**src/rtl/vram_window_arbiter.sv**
```systemverilog
// Object RAM arbiter: renderer has absolute priority; game requesters are served round-robin,
// one transaction at a time, only inside a per-frame window placed in vertical blanking.
module vram_window_arbiter #(
    parameter int unsigned NUM_REQ     = 4,
    parameter int unsigned AW          = 10,
    parameter int unsigned DW          = 16,
    parameter int unsigned VFRONT      = 480,
    parameter int unsigned MAXV        = 525,
    parameter int unsigned GUARD_LINES = 2,
    parameter int unsigned MAX_TXN     = 64
) (
    input  logic                  VGA_clk,
    input  logic                  reset_n,
    input  logic [9:0]            xCounter,
    input  logic [9:0]            yCounter,
    input  logic                  render_req,
    input  logic [AW-1:0]         render_addr,
    output logic                  render_valid,
    output logic [DW-1:0]         render_rdata,
    input  logic [NUM_REQ-1:0]    req,
    input  logic [NUM_REQ-1:0]    req_we,
    input  logic [NUM_REQ*AW-1:0] req_addr,
    input  logic [NUM_REQ*DW-1:0] req_wdata,
    output logic [NUM_REQ-1:0]    gnt,
    output logic [NUM_REQ-1:0]    ack,
    output logic [DW-1:0]         ack_rdata,
    output logic                  mem_en,
    output logic                  mem_we,
    output logic [AW-1:0]         mem_addr,
    output logic [DW-1:0]         mem_wdata,
    input  logic [DW-1:0]         mem_rdata,
    output logic                  window_open,
    output logic [7:0]            frame_cnt,
    output logic [6:0]            txn_cnt
);

    localparam int unsigned IW        = (NUM_REQ > 1) ? $clog2(NUM_REQ) : 1;
    localparam logic [9:0]  OpenLine  = 10'(VFRONT);
    localparam logic [9:0]  CloseLine = 10'(MAXV - GUARD_LINES);
    localparam logic [6:0]  TxnLimit  = 7'(MAX_TXN);

    typedef enum logic [1:0] {StScan, StOpen, StDone} win_state_e;
    typedef enum logic [1:0] {GIdle, GIssue, GWait} slot_state_e;

    win_state_e         win_q;
    slot_state_e        slot_q;
    logic [IW-1:0]      last_q;
    logic [IW-1:0]      owner_q;
    logic               render_p1_q;
    logic               ack_rd_q;

    logic               open_hit;
    logic               close_hit;
    logic               grant_ok;
    logic               pick_valid;
    logic [IW-1:0]      pick_idx;
    logic [IW-1:0]      cand;
    logic [NUM_REQ-1:0] pick_oh;
    logic               own_we;
    logic [AW-1:0]      own_addr;
    logic [DW-1:0]      own_wdata;

    assign open_hit  = (xCounter == 10'd0) && (yCounter == OpenLine);
    assign close_hit = (xCounter == 10'd0) && (yCounter == CloseLine);

    // Round-robin search starting just after the last served requester.
    always_comb begin
        pick_valid = 1'b0;
        pick_idx   = '0;
        cand       = '0;
        for (int unsigned k = 1; k <= NUM_REQ; k++) begin
            cand = IW'((32'(last_q) + k) % NUM_REQ);
            if (!pick_valid && req[cand]) begin
                pick_valid = 1'b1;
                pick_idx   = cand;
            end
        end
    end

    assign pick_oh  = NUM_REQ'(1) << pick_idx;
    // No new grant on the closing cycle itself, nor once the frame budget is spent.
    assign grant_ok = (win_q == StOpen) && !close_hit && pick_valid && (txn_cnt < TxnLimit);

    always_comb begin
        own_we    = 1'b0;
        own_addr  = '0;
        own_wdata = '0;
        for (int unsigned i = 0; i < NUM_REQ; i++) begin
            if (owner_q == IW'(i)) begin
                own_we    = req_we[i];
                own_addr  = req_addr[i*AW +: AW];
                own_wdata = req_wdata[i*DW +: DW];
            end
        end
    end

    always_ff @(posedge VGA_clk) begin
        if (!reset_n) begin
            win_q        <= StScan;
            slot_q       <= GIdle;
            last_q       <= IW'(NUM_REQ - 1);
            owner_q      <= '0;
            render_p1_q  <= 1'b0;
            render_valid <= 1'b0;
            ack_rd_q     <= 1'b0;
            gnt          <= '0;
            ack          <= '0;
            mem_en       <= 1'b0;
            mem_we       <= 1'b0;
            mem_addr     <= '0;
            mem_wdata    <= '0;
            frame_cnt    <= '0;
            txn_cnt      <= '0;
        end else begin
            ack          <= '0;
            ack_rd_q     <= 1'b0;
            render_p1_q  <= render_req;
            render_valid <= render_p1_q;

            unique case (win_q)
                StScan: begin
                    if (open_hit) begin
                        win_q     <= StOpen;
                        frame_cnt <= frame_cnt + 8'd1;
                        txn_cnt   <= '0;
                    end
                end
                StOpen: begin
                    if (close_hit)               win_q <= StScan;
                    else if (txn_cnt >= TxnLimit) win_q <= StDone;
                end
                StDone: begin
                    if (close_hit) win_q <= StScan;
                end
                default: win_q <= StScan;
            endcase

            unique case (slot_q)
                GIdle: begin
                    if (grant_ok) begin
                        gnt     <= pick_oh;
                        owner_q <= pick_idx;
                        txn_cnt <= txn_cnt + 7'd1;
                        slot_q  <= GIssue;
                    end
                end
                GIssue: begin
                    if (!render_req) slot_q <= GWait;
                end
                GWait: begin
                    ack      <= gnt;
                    ack_rd_q <= !own_we;
                    gnt      <= '0;
                    last_q   <= owner_q;
                    slot_q   <= GIdle;
                end
                default: slot_q <= GIdle;
            endcase

            // Address/data hold their last value while the port is idle.
            if (render_req) begin
                mem_en   <= 1'b1;
                mem_we   <= 1'b0;
                mem_addr <= render_addr;
            end else if (slot_q == GIssue) begin
                mem_en    <= 1'b1;
                mem_we    <= own_we;
                mem_addr  <= own_addr;
                mem_wdata <= own_wdata;
            end else begin
                mem_en <= 1'b0;
                mem_we <= 1'b0;
            end
        end
    end

    assign window_open  = (win_q == StOpen);
    assign render_rdata = render_valid ? mem_rdata : '0;
    assign ack_rdata    = ack_rd_q ? mem_rdata : '0;

endmodule
```
**config.mk**
```make
export PLATFORM = asap7
export DESIGN_NAME = vram_window_arbiter
export DESIGN_NICKNAME = d
export VERILOG_FILES = /design/src/rtl/vram_window_arbiter.sv
export SDC_FILE = /design/constraint.sdc
export NUM_CORES = 1
export LEC_CHECK = 0
export BUFFER_PORTS_ARGS = -buffer_cell BUFx3_ASAP7_75t_R
export CAP_MARGIN = 10
export CORE_MARGIN = 1
export CORE_UTILIZATION = 43
export CORNER = TC
export CTS_CLUSTER_DIAMETER = 30
export DETAILED_ROUTE_END_ITERATION = 7
export PLACE_DENSITY = 0.81
export SYNTH_ARGS = -nofsm -noshare
export SYNTH_HDL_FRONTEND = slang
export SYNTH_SLANG_ARGS = --single-unit
```
**constraint.sdc**
```tcl
# times in ps, capacitances in fF
create_clock -name VGA_clk -period 260 [get_ports VGA_clk]
set_input_delay 52 -clock VGA_clk [delete_from_list [all_inputs] [get_ports VGA_clk]]
set_output_delay 52 -clock VGA_clk [all_outputs]
set_load 0.5 [all_outputs]
```
Word-level counts from Yosys, hierarchy flattened --
Index checks and enable logic that the tools add are counted.
Cells by class: $add $sub $neg 6, multipliers 0, divide/modulo/power cells 0, $lt $le $gt $ge 6, eq/ne operators 14, shift-type cells 1, multiplexer cells 48, bitwise gates (word level) 3, reduce and logical (&&, ||, !) cells 27
Operators by type and width (count):
- 16-bit two-way mux | 6
- 10-bit two-way mux | 6
- 7-bit two-way mux | 4
- 2-bit two-way mux | 10
- 1-bit two-way mux | 14
- 2-bit by 3-bit less-than comparator with 1-bit output, second input constant | 4
- 2-bit AND reduction | 6
- 10-bit == test, second input constant | 1
- 10-bit by 9-bit == test with 1-bit output, second input constant | 1
- 10-bit zero test | 1
- 8-bit by 1-bit adder with 8-bit output, second input constant | 1
- 1-bit binary-select mux with 2-bit select | 4
- 2-bit == test, second input constant | 4
- 1-bit logical AND | 8
- 2-bit inequality test, second input constant | 4
- 4-bit case mux with 2 select lines | 1
- 7-bit by 1-bit adder with 7-bit output, second input constant | 1
- 7-bit greater-or-equal comparator, second input constant | 1
- 7-bit less-than comparator, second input constant | 1
- 2-bit by 1-bit == test with 1-bit output, second input constant | 3
- 2-bit zero test | 3
- 2-bit case mux with 3 select lines | 1
- 1-bit zero test | 5
- 2-bit by 1-bit adder with 2-bit output, second input constant | 2
- other kinds (9) | 13
Word-level totals: flip-flop bits (word level) 62, latch bits 0, bits in writable memories 0, ROM bits 0, input port bits 161, logic and storage cells 120, memories kept 0

Longest topological paths before layout --
Gate-level depths: netlist of run 1.
word-level depth 17, mapped depth 7

Worst setup path before layout of run 1 --
No wires, ideal clock.
path kind register -> register, start point reg slot_q[1], end point reg mem_wdata[10], arrival 261.0 ps, data required time 239.9 ps, path slack -21.1 ps, cell stages (with the launch flop) 8, buffers on the path 3, cells stage by stage DFFHQNx1 -> INVx1 -> OR3x1 -> BUFx2 -> INVx1 -> BUFx2 -> BUFx2 -> OA211x2
On the way: word-level cells in the longest chain between the ends 2
RTL lines:
- from (decl) | RTL line 46 | slot_state_e slot_q;
- from (signal assigned) | RTL line 100 | slot_q <= GIdle;
- from (signal assigned) | RTL line 144 | slot_q <= GIssue;
- from (signal assigned) | RTL line 148 | if (!render_req) slot_q <= GWait;
- 2-bit by 1-bit == test with 1-bit output | RTL line 165 | end else if (slot_q == GIssue) begin
- 2-bit AND reduction (no line)
- to (signal assigned) | RTL line 169 | mem_wdata <= own_wdata;
- to (decl) | RTL line 30 | output logic [DW-1:0] mem_wdata,
No other way between the ends. A chain may end at the register's enable or synchronous reset.

Final worst setup path of run 1 --
start point reg owner_q[0], end point reg mem_wdata[11]
On the way: word-level cells in the longest chain between the ends 5, elaborated cells between the ends (all ways) 8, classes of those cells eq/ne (3); mux (4); reduce/logical (1)
RTL lines:
- from (decl) | RTL line 48 | logic [IW-1:0] owner_q;
- from (signal assigned) | RTL line 142 | owner_q <= pick_idx;
- 2-bit zero test | RTL line 89 | if (owner_q == IW'(i)) begin
- 16-bit two-way mux (3 in series) | RTL line 89
- 16-bit two-way mux * | RTL line 89
Mark *: on every way between the ends. The rest lies on a longest branch, timed or not.

==> results of run 1 <==
placed cells by master, fill, tap and decap left out, drive strengths merged, types with 19 or more instances in the layout:
master / instances
AND3: 19
BUF: 294
DFFHQN: 62
INV: 108
AND2: 69
OAI21: 19
NAND2: 43
AO21: 25
OA211: 66
routing by layer:
layer / vias up / wire length [µm] / GRT usage [%]
M7: - / 0 / 0
M6: 0 / 0 / 0
M4: 98 / 281 / 7.22
M1: 2354 / - / -
M3: 479 / 721 / 19.8
M5: 0 / 95 / 4.45
M2: 2911 / 583 / 21.2
final cells by class:
class	count	area [µm²]	area share (%)
flip-flops and latches	62	18.1	20.6
clock buffers	15	2.43	2.77
inverters	107	4.74	5.39
clock inverters	1	0.102	0.116
well taps	86	2.51	2.85
repair buffers	279	24.9	28.3
multi-input cells	343	35.1	40.0
worst min-delay path by stage:
stage	from	slack [ps]	cells after the start	end
floorplan	render_p1_q$_SDFF_PN0_	49	1	render_valid$_SDFF_PN0_
global route	reset_n	20	2	last_q[0]$_SDFFE_PN1P_
global placement	render_p1_q$_SDFF_PN0_	51	1	render_valid$_SDFF_PN0_
CTS	reset_n	19	2	last_q[0]$_SDFFE_PN1P_
finish	reset_n	21	2	last_q[0]$_SDFFE_PN1P_
detailed placement	render_p1_q$_SDFF_PN0_	51	1	render_valid$_SDFF_PN0_
power by group through the flow:
stage | logic, mW | clock network, mW | registers (mW)
floorplan | 0.0452 | 0 | 0.297
global placement | 0.115 | 0 | 0.297
detailed placement | 0.117 | 0 | 0.297
CTS | 0.117 | 0.298 | 0.285
global route | 0.122 | 0.308 | 0.285
finish | 0.117 | 0.296 | 0.285
cell families after synthesis:
group | count (synthesis) | share of synthesized area (%)
AOI/OAI and AO/OA | 147 | 27.8
xor gates and xnor gates | 2 | 0.529
buffers and inverters | 143 | 12.3
DFF | 62 | 29.8
and+or+nand+nor | 194 | 29.5
registers in the layout (all words and copies together), names as in the netlist:
signal,cells
mem_wdata,16
last_q,2
txn_cnt,7
mem_en,1
gnt,4
mem_addr,10
frame_cnt,8
render_valid,1
owner_q,2
render_p1_q,1
slot_q,2
mem_we,1
ack,4
win_q,2
ack_rd_q,1
worst register-to-register path, stage by stage, from the launching register on:
cell and delay [ps]:
DFFHQNx2 72, BUFx6f 32, BUFx10 42, NAND2x1 28, OA211x2 29, OAI21x1 9, OA211x2 37
timing repair:
| item | 4_1_cts | 5_1_grt |
|---|---|---|
| gates resized for setup | 2 | 4 |
| pin swaps | 0 | 3 |
| endpoints found under the setup margin | 32 | 15 |
| hold buffers | 0 | 0 |
per-stage QoR:
step	cells	power, mW
detailed placement	877	0.414
CTS	893	0.701
global route	893	0.715
floorplan	548	0.342
global placement	877	0.412
finish	893	0.698
==> qor.txt, run 1 <==
synthesized instance count = 548
I/O pins = 246
Setup-failing EPs final = 0
Worst-path clk slew = 23 ps
Tcrit/Tclk final = 97.9%
Worst setup EP type = register
Post-DP HPWL = 1.42 mm
Synthesized Nets = 709
worst min-delay path class = in2reg
Logic pwr share = 16.7%
CTS H-Tree Depth = 3
Routed WL = 1.68 mm
first-pass detailed-route iteration total = 4
Lkg Pwr = 97.3 nW
DR iter-0 viols = 122
Worst path slowest cell = DFFHQNx2
area leader, netlist = DFFHQNx1
CP Launch Point = owner_q[0]$_SDFFE_PN0P_
most used cell, CP = OA211x2
count leader, synth = INVx1
delay-heaviest family, CP = compound AO/OA/AOI/OAI gates
CTS Buf Count = 9
Cell Area, Placed = 85.2 µm²
Sw Pwr = 0.150 mW
capture point of the worst path = mem_wdata[11]$_SDFFE_PN0P_
Mapped Area = 60.6 µm²
status = finished, final reports clean
Slew HR = 72.2%
Core Box Area = 137 µm²
R2R Setup Slk = 5 ps
Final #Nets = 963
final setup skew = 4.31 ps
Fin. Hold Viols = 0
vias in the first global route = 5784
Root Buffer = BUFx4
max_cap viols = 0
Fin Setup TNS = 0 ps
die width = 13.9 µm
worst skew pair latency = 63 ps
Yosys reg bits = 62
WS Path Type = reg2reg
Reg power frac = 40.8%
unrepaired setup endpoints after global routing = no
Arr. time, crit path = 311 ps
std cell rows = 43
worst path cell trace = BUFx6f -> BUFx10 -> NAND2x1 -> OA211x2 -> OAI21x1 -> OA211x2
WL/cell = 1.88 µm
worst-case reg-to-reg path depth = 6
Yosys cell types = 30
post-synthesis sequential area ratio = 29.8%
GP Congestion = 0.575
top_reg_cell synth = DFFHQNx1
DR vias = 5842
Synth top area share = 29.8%
post-route cell area = 87.8 µm²
# diodes = 0
postcts setup bufs = 0
Crit Path Max Fanout = 38
Worst VDD drop = 0.00411 V
Clock Power Share = 42.4%
most frequent cells after synthesis = 107 x INVx1, 69 x AND2x2, 66 x OA211x2
Net Sw Frac = 21.5%
Tightest Pin Transition = 88.9 ps
Req. time, crit path = 317 ps
pin count of the biggest net entering global routing = 39
dpl ws = -32.9 ps
DIE AREA = 192 µm²
Synth-to-Final Area Change = 44.9%
PwrDens = 7950 nW/µm²
Avg Vias per Cell = 6.54
crit path time final = 255 ps
height of the die = 13.9 µm
worst hold margin = 20.8 ps
syn avg cell area = 0.111 µm²
Crit path buffers/inverters = 2
post-detailed-route count of antenna-violating nets = 0
share of cells above drive strength 1 = 58.9%
fraction of registers with async set/reset = 0%
yosys warns = 1
CTS sink cnt = 62
P_int = 0.548 mW
Final Core Density = 64.0%
initial core utilization = 44.1%
Area contributors post-synth = DFFHQNx1 30%, OA211x2 13%, AND2x2 10%, INVx1 7.7%, NAND2x1 6.2%
FF-to-FF End = mem_wdata[11]$_SDFFE_PN0P_
Max Buffers Root-to-Sink = 2
GRT Util Overall = 10.6%
Startpoint Class = register
CP max stage delay = 72 ps
Port Buffer Count = 245
DRC = 0
aggregate global routing overflow = 0
CTS tree = done
Crit. path cell count = 6
f_max = 3930 MHz
reg-to-reg startpoint = owner_q[0]$_SDFFE_PN0P_
max-slew violation count = 0
Fillers = 764
worst setup margin = 5.47 ps
global-route wire length before repair = 2.69 mm
No activity file was read; power rests on OpenSTA's default activity.
==> run 2, diff against run 1 <==
CTS_BUF_LIST = BUFx16f_ASAP7_75t_R   (was unset)
==> run 2 against run 1 <==
Total power is 20% higher; critical endpoint is now frame_cnt[5]$_SDFFE_PN0P_; clock power increased by 46%; clock skew shrank 0.25 ps; sequential power rose by 2%; sequential share of layout area is 0.30 points lower; via count down 1.4%; count of clock-buffer cells in the layout is 4 lower; non-clock buffer count unchanged; die area unchanged; highest routed layer unchanged; utilization grew 0.95 points.
==> qor.txt, run 2 (synthesized netlist as in run 1, its figures left out) <==
DIE AREA = 192 µm² (unchanged)
Crit Path Max Fanout = 7 (-82%)
Tightest Pin Transition = 95.4 ps (+6.45 ps)
WL/cell = 1.88 µm (unchanged)
M3 wire length = 726 µm (+0.69%)
Root Buffer = BUFx16f
# diodes = 0 (unchanged)
worst setup margin = 5.45 ps (-0.0159 ps)
Largest register FFs = 16 (unchanged)
CTS sink cnt = 62 (unchanged)
Top Registers = mem_wdata (16), mem_addr (10), frame_cnt (8)
DR iter-0 viols = 117 (-4.1%)
Worst path slowest cell = OR5x2
Fillers = 760 (-0.52%)
commonest non-fill, non-tap cells in the layout = 272 x BUFx3, 105 x INVx1, 69 x AND2x2, 66 x OA211x2, 61 x DFFHQNx1
first-pass detailed-route iteration total = 4 (unchanged)
GRT M3 Usage = 20.0% (+0.21 points)
Avg Vias per Cell = 6.45 (-1.4%)
Biggest register = mem_wdata
PostCTS Resize Cnt = 0 (-2)
Port Buffer Count = 245 (unchanged)
die width = 13.9 µm (unchanged)
CP max stage delay = 62 ps (-10 ps)
M2 Usage GRT = 21.1% (-0.12 points)
Fin Setup TNS = 0 ps (unchanged)
Worst VDD drop = 0.00488 V (+19%)
I/O pins = 246 (unchanged)
share of cells above drive strength 1 = 58.6% (-0.25 points)
final setup skew = 4.06 ps (-0.253 ps)
aggregate global routing overflow = 0 (unchanged)
Req. time, crit path = 292 ps (-25 ps)
Lkg Pwr = 99.7 nW (+2.4%)
Fin. Hold Viols = 0 (unchanged)
status = finished, final reports clean
worst hold margin = 39.8 ps (+18.9 ps)
post-detailed-route count of antenna-violating nets = 0 (unchanged)
postcts setup bufs = 0 (unchanged)
Setup-failing EPs final = 0 (unchanged)
Startpoint Class = register
# hold bufs at CTS = 0 (unchanged)
Final Core Density = 64.9% (+0.95 points)
Arr. time, crit path = 286 ps (-25 ps)
Post-DP HPWL = 1.42 mm (unchanged)
WS Path Type = reg2reg
most common cell after layout, fill and taps aside = BUFx3
worst path cell trace = INVx2 -> OR4x2 -> OR5x2 -> XNOR2x2 -> AND2x2
Core Box Area = 137 µm² (unchanged)
GP Congestion = 0.575 (unchanged)
post-route M2 wirelength = 591 µm (+1.4%)
global-route wire length before repair = 2.69 mm (about the same)
PwrDens = 9410 nW/µm² (+18%)
Worst setup EP type = register
Synth-to-Final Area Change = 47.1%
CP Launch Point = win_q[0]$_SDFFE_PN0P_
f_max = 3930 MHz (about the same)
height of the die = 13.9 µm (unchanged)
CTS tree = done
pin count of the biggest net entering global routing = 39 (unchanged)
M4 routed WL = 270 µm (-3.9%)
max-slew violation count = 0 (unchanged)
Tcrit/Tclk final = 97.9% (about the same)
GR Util M4 = 7.14% (-0.082 points)
worst min-delay path class = in2reg
worst skew pair latency = 47 ps (-16 ps)
DR vias = 5763 (-1.4%)
initial core utilization = 44.1% (unchanged)
min-delay src = reset_n
CTS Buf Count = 9 (unchanged)
Slew HR = 70.2% (-2.0 points)
std cell rows = 43 (unchanged)
Max Buffers Root-to-Sink = 2 (unchanged)
DRC = 0 (unchanged)
max_cap viols = 0 (unchanged)
CTS H-Tree Depth = 3 (unchanged)
vias in the first global route = 5762 (-0.38%)
busiest grt layer = M2
Final #Nets = 963 (unchanged)
crit path time final = 255 ps (+0.0159 ps)
dpl ws = -32.9 ps (unchanged)
reg-to-reg startpoint = win_q[0]$_SDFFE_PN0P_
GRT Util Overall = 10.6% (-0.022 points)
Routed WL = 1.68 mm (unchanged)
Worst-path clk slew = 10 ps (-13 ps)
==> run 2: changes by cell type in the layout (fill, tap and decap cells not counted) <==
cell / before / now
BUFx24: 2 / 0
BUFx4: 9 / 0
BUFx10: 3 / 1
INVx2: 4 / 6
BUFx16f: 0 / 11
BUFx4f: 2 / 0
INVx1: 103 / 105
==> run 2: power breakdown <==
group          switching (mW)  total (mW)  leakage [nW]  internal (mW)
logic                  0.0390       0.117          80.0         0.0777
registers             0.00133       0.291          13.7          0.289
clock network           0.137       0.432          5.96          0.295
total                   0.177       0.839          99.7          0.662
==> run 2: area by class of cell <==
class / instances / area, µm² / share of cell area [%]
multi-input cells: 343 / 35.1 / 39.4
repair buffers: 279 / 24.9 / 27.9
flip-flops and latches: 62 / 18.1 / 20.3
inverters: 107 / 4.71 / 5.28
clock buffers: 11 / 3.53 / 3.96
well taps: 86 / 2.51 / 2.81
clock inverters: 5 / 0.335 / 0.376
==> run 2: final timing paths <==
check	end	slack (ps)	depth (start not counted)
hold / removal	last_q[0]$_SDFFE_PN1P_	40	2
setup reg to reg	frame_cnt[5]$_SDFFE_PN0P_	5	5
hold reg to reg	render_valid$_SDFF_PN0_	48	1
setup / recovery	frame_cnt[5]$_SDFFE_PN0P_	5	5
==> run 2: worst max-delay path: cells and delay by family, from the launching register on <==
kind / cells / cell delay (ps)
simple gates: 3 / 136
flops: 1 / 57
xor+xnor: 1 / 31
buf+inv: 1 / 15
==> run 2: routing by layer <==
metal	vias up	part of all wire, %
M4	97	16
M2	2879	35
M6	0	0
M5	0	5.5
M3	433	43
M7	-	0
M1	2354	-
==> run 2: through the flow <==
step / total power, mW / area (µm²) / std cells
global route: 0.857 / 89.1 / 893
CTS: 0.842 / 89.0 / 893
finish: 0.839 / 89.1 / 893
global placement: 0.412 / 85.2 / 877
detailed placement: 0.414 / 85.2 / 877
floorplan: 0.342 / 60.7 / 548
==> run 3, diff against run 2 <==
CELL_PAD_IN_SITES_DETAIL_PLACEMENT = 1   (was unset)
CELL_PAD_IN_SITES_GLOBAL_PLACEMENT = 1   (was unset)
CORE_UTILIZATION = 31   (was 43)
CTS_BUF_LIST = unset   (was BUFx16f_ASAP7_75t_R)
==> run 3 against run 2 <==
Combinational power is essentially flat; final cell count grew 2.0%; sequential share of layout area is 0.35 points higher; maximum frequency decreased by 0.28%; count of clock-buffer cells in the layout did not move; clock skew decreased by 0.39 ps; critical path depth did not move; via count decreased by 0.87%.
==> qor.txt, run 3 (synthesized netlist as in run 1, its figures left out) <==
status = finished, final reports clean
commonest non-fill, non-tap cells in the layout = 278 x BUFx3, 103 x INVx1, 69 x AND2x2, 66 x OA211x2, 61 x DFFHQNx1
Root Buffer = BUFx4
most used cell, CP = OA211x2
CTS sink cnt = 62 (unchanged)
pin count of the biggest net entering global routing = 55 (+41%)
unrepaired setup endpoints after global routing = no
busiest grt layer = M2
Tcrit/Tclk final = 98.2% (+0.27 points)
GRT M3 Usage = 16.3% (-3.7 points)
Top Registers = mem_wdata (16), mem_addr (10), frame_cnt (8)
Largest register FFs = 16 (unchanged)
Req. time, crit path = 318 ps (+26 ps)
CP max stage delay = 80 ps (+17 ps)
final std cells w/o fill = 911 (+2.0%)
Crit path buffers/inverters = 1 (unchanged)
DRC = 0 (unchanged)
Routed WL = 1.82 mm (+8.3%)
die width = 16.0 µm (+15%)
worst skew pair latency = 63 ps (+16 ps)
Tightest Pin Transition = 92.2 ps (-3.14 ps)
I/O pins = 246 (unchanged)
Startpoint Class = register
Crit Path Max Fanout = 54 (+47)
Setup-failing EPs final = 0 (unchanged)
max_cap viols = 0 (unchanged)
Port Buffer Count = 245 (unchanged)
delay-heaviest family, CP = flip-flops
first-pass detailed-route iteration total = 3 (-1)
Fin. Hold Viols = 0 (unchanged)
Worst setup EP type = register
Worst-path clk slew = 23 ps (+12 ps)
final setup skew = 3.67 ps (-0.389 ps)
Max Buffers Root-to-Sink = 2 (unchanged)
CTS Buf Count = 9 (unchanged)
crit path time final = 255 ps (+0.714 ps)
# hold bufs at CTS = 0 (unchanged)
initial core utilization = 31.6% (-13 points)
f_max = 3920 MHz (-0.28%)
Biggest register = mem_wdata
vias in the first global route = 5925 (+2.8%)
Crit. path cell count = 5 (unchanged)
Post-DP HPWL = 1.53 mm (+7.6%)
worst path cell trace = BUFx10 -> NAND2x1 -> OA211x2 -> OAI21x1 -> OA211x2
DR vias = 5713 (-0.87%)
cell count after placement = 895 (+2.1%)
max-slew violation count = 0 (unchanged)
Avg Vias per Cell = 6.27 (-2.8%)
DR iter-0 viols = 135 (+15%)
std cell rows = 51 (+19%)
CTS H-Tree Depth = 3 (unchanged)
CP Launch Point = owner_q[0]$_SDFFE_PN0P_
Arr. time, crit path = 313 ps (+27 ps)
worst-case reg-to-reg path depth = 5 (unchanged)
M2 Usage GRT = 16.6% (-4.5 points)
height of the die = 16.0 µm (+15%)
R2R Setup Slk = 5 ps (about the same)
FF-to-FF End = mem_wdata[10]$_SDFFE_PN0P_
post-detailed-route count of antenna-violating nets = 0 (unchanged)
WHS Path Cells = 4 (+2)
Synth-to-Final Area Change = 44.6%
Slew HR = 71.2% (+0.98 points)
area of the multi-input gates = 35.1 µm² (about the same)
aggregate global routing overflow = 0 (unchanged)
# diodes = 0 (unchanged)
Fillers = 1395 (+84%)
PwrDens = 7140 nW/µm² (-24%)
Final Core Density = 45.7% (-19 points)
DIE AREA = 255 µm² (+33%)
global-route wire length before repair = 2.87 mm (+6.5%)
reg-to-reg startpoint = owner_q[0]$_SDFFE_PN0P_
Final #Nets = 966 (+0.31%)
capture point of the worst path = mem_wdata[10]$_SDFFE_PN0P_
GP Congestion = 0.555 (-3.5%)
worst min-delay path class = in2reg
WL/cell = 2.00 µm (+6.2%)
FF/Latch Area = 18.1 µm² (unchanged)
Core Box Area = 192 µm² (+40%)
most common cell after layout, fill and taps aside = BUFx3
share of cells above drive strength 1 = 58.8% (+0.23 points)
Lkg Pwr = 95.9 nW (-3.8%)
WS Path Type = reg2reg
GRT Util Overall = 8.69% (-1.9 points)
CTS tree = done
GR Util M4 = 5.35% (-1.8 points)
Worst path slowest cell = DFFHQNx2
Worst VDD drop = 0.00255 V (-48%)
run 3: cell count changes in the layout (fill, tap and decap cells not counted), sizes merged:
| cell | delta |
|---|---|
| BUF | +3 |
| INV | -1 |
run 3: final cells by class:
type	count	area share [%]
Clock buffer	11	1.63
Sequential cell	62	20.6
Multi-Input combinational cell	343	40.0
Tap cell	102	3.39
Clock inverter	4	0.399
Inverter	107	5.41
Timing Repair Buffer	282	28.5
run 3: worst min-delay path by stage:
stage	slack (ps)	start	to
finish	22	render_addr[1]	mem_addr[1]$_SDFFE_PN0P_
global route	17	render_addr[1]	mem_addr[1]$_SDFFE_PN0P_
CTS	19	render_addr[1]	mem_addr[1]$_SDFFE_PN0P_
detailed placement	50	render_p1_q$_SDFF_PN0_	render_valid$_SDFF_PN0_
global placement	50	render_p1_q$_SDFF_PN0_	render_valid$_SDFF_PN0_
floorplan	49	render_p1_q$_SDFF_PN0_	render_valid$_SDFF_PN0_
run 3: where the power goes:
part | internal (mW) | total, mW | switching (mW) | leakage, nW
logic | 0.0781 | 0.117 | 0.0388 | 80.0
clock network | 0.112 | 0.224 | 0.112 | 2.27
registers | 0.284 | 0.285 | 0.00130 | 13.7
total | 0.474 | 0.626 | 0.152 | 95.9
run 3: metrics by stage:
| step | worst slack, ps | hold WS (ps) | setup TNS [ps] | cell area [µm²] | total power [mW] |
|---|---|---|---|---|---|
| 3_3_place_gp | -25.5 | 49.5 | -359 | 85.7 | 0.413 |
| 5_1_grt | 0.319 | 17.1 | 0 | 87.6 | 0.646 |
| 6_report | 4.74 | 21.8 | 0 | 87.6 | 0.626 |
| 3_5_place_dp | -28.9 | 49.7 | -386 | 85.7 | 0.414 |
| 4_1_cts | 3.05 | 19.5 | 0 | 87.5 | 0.631 |
| 2_1_floorplan | -1.03 | 48.9 | -1.94 | 60.7 | 0.342 |
run 3: repair_timing:
| item | in CTS | in global routing |
|---|---|---|
| setup endpoints to repair | 32 | 14 |
| gates resized for setup | 2 | 2 |
| cloned | 0 | 0 |
| pin swaps | 0 | 1 |
| setup buffers | 0 | 1 |
run 3: worst reg2reg max path, delay by kind of cell, from the launching register on:
kind	cells	stage delay [ps]
flip-flops	1	80
AND/OR/NAND/NOR	1	50
AO/OA/AOI/OAI	3	78
buffers and inverters	1	43
run 3: per-layer routing:
layer	wire, µm	share of wire, %	up-vias
M5	156	8.6	0
M7	0	0	-
M6	0	0	0
M1	-	-	2359
M4	214	12	150
M2	654	36	2868
M3	797	44	336
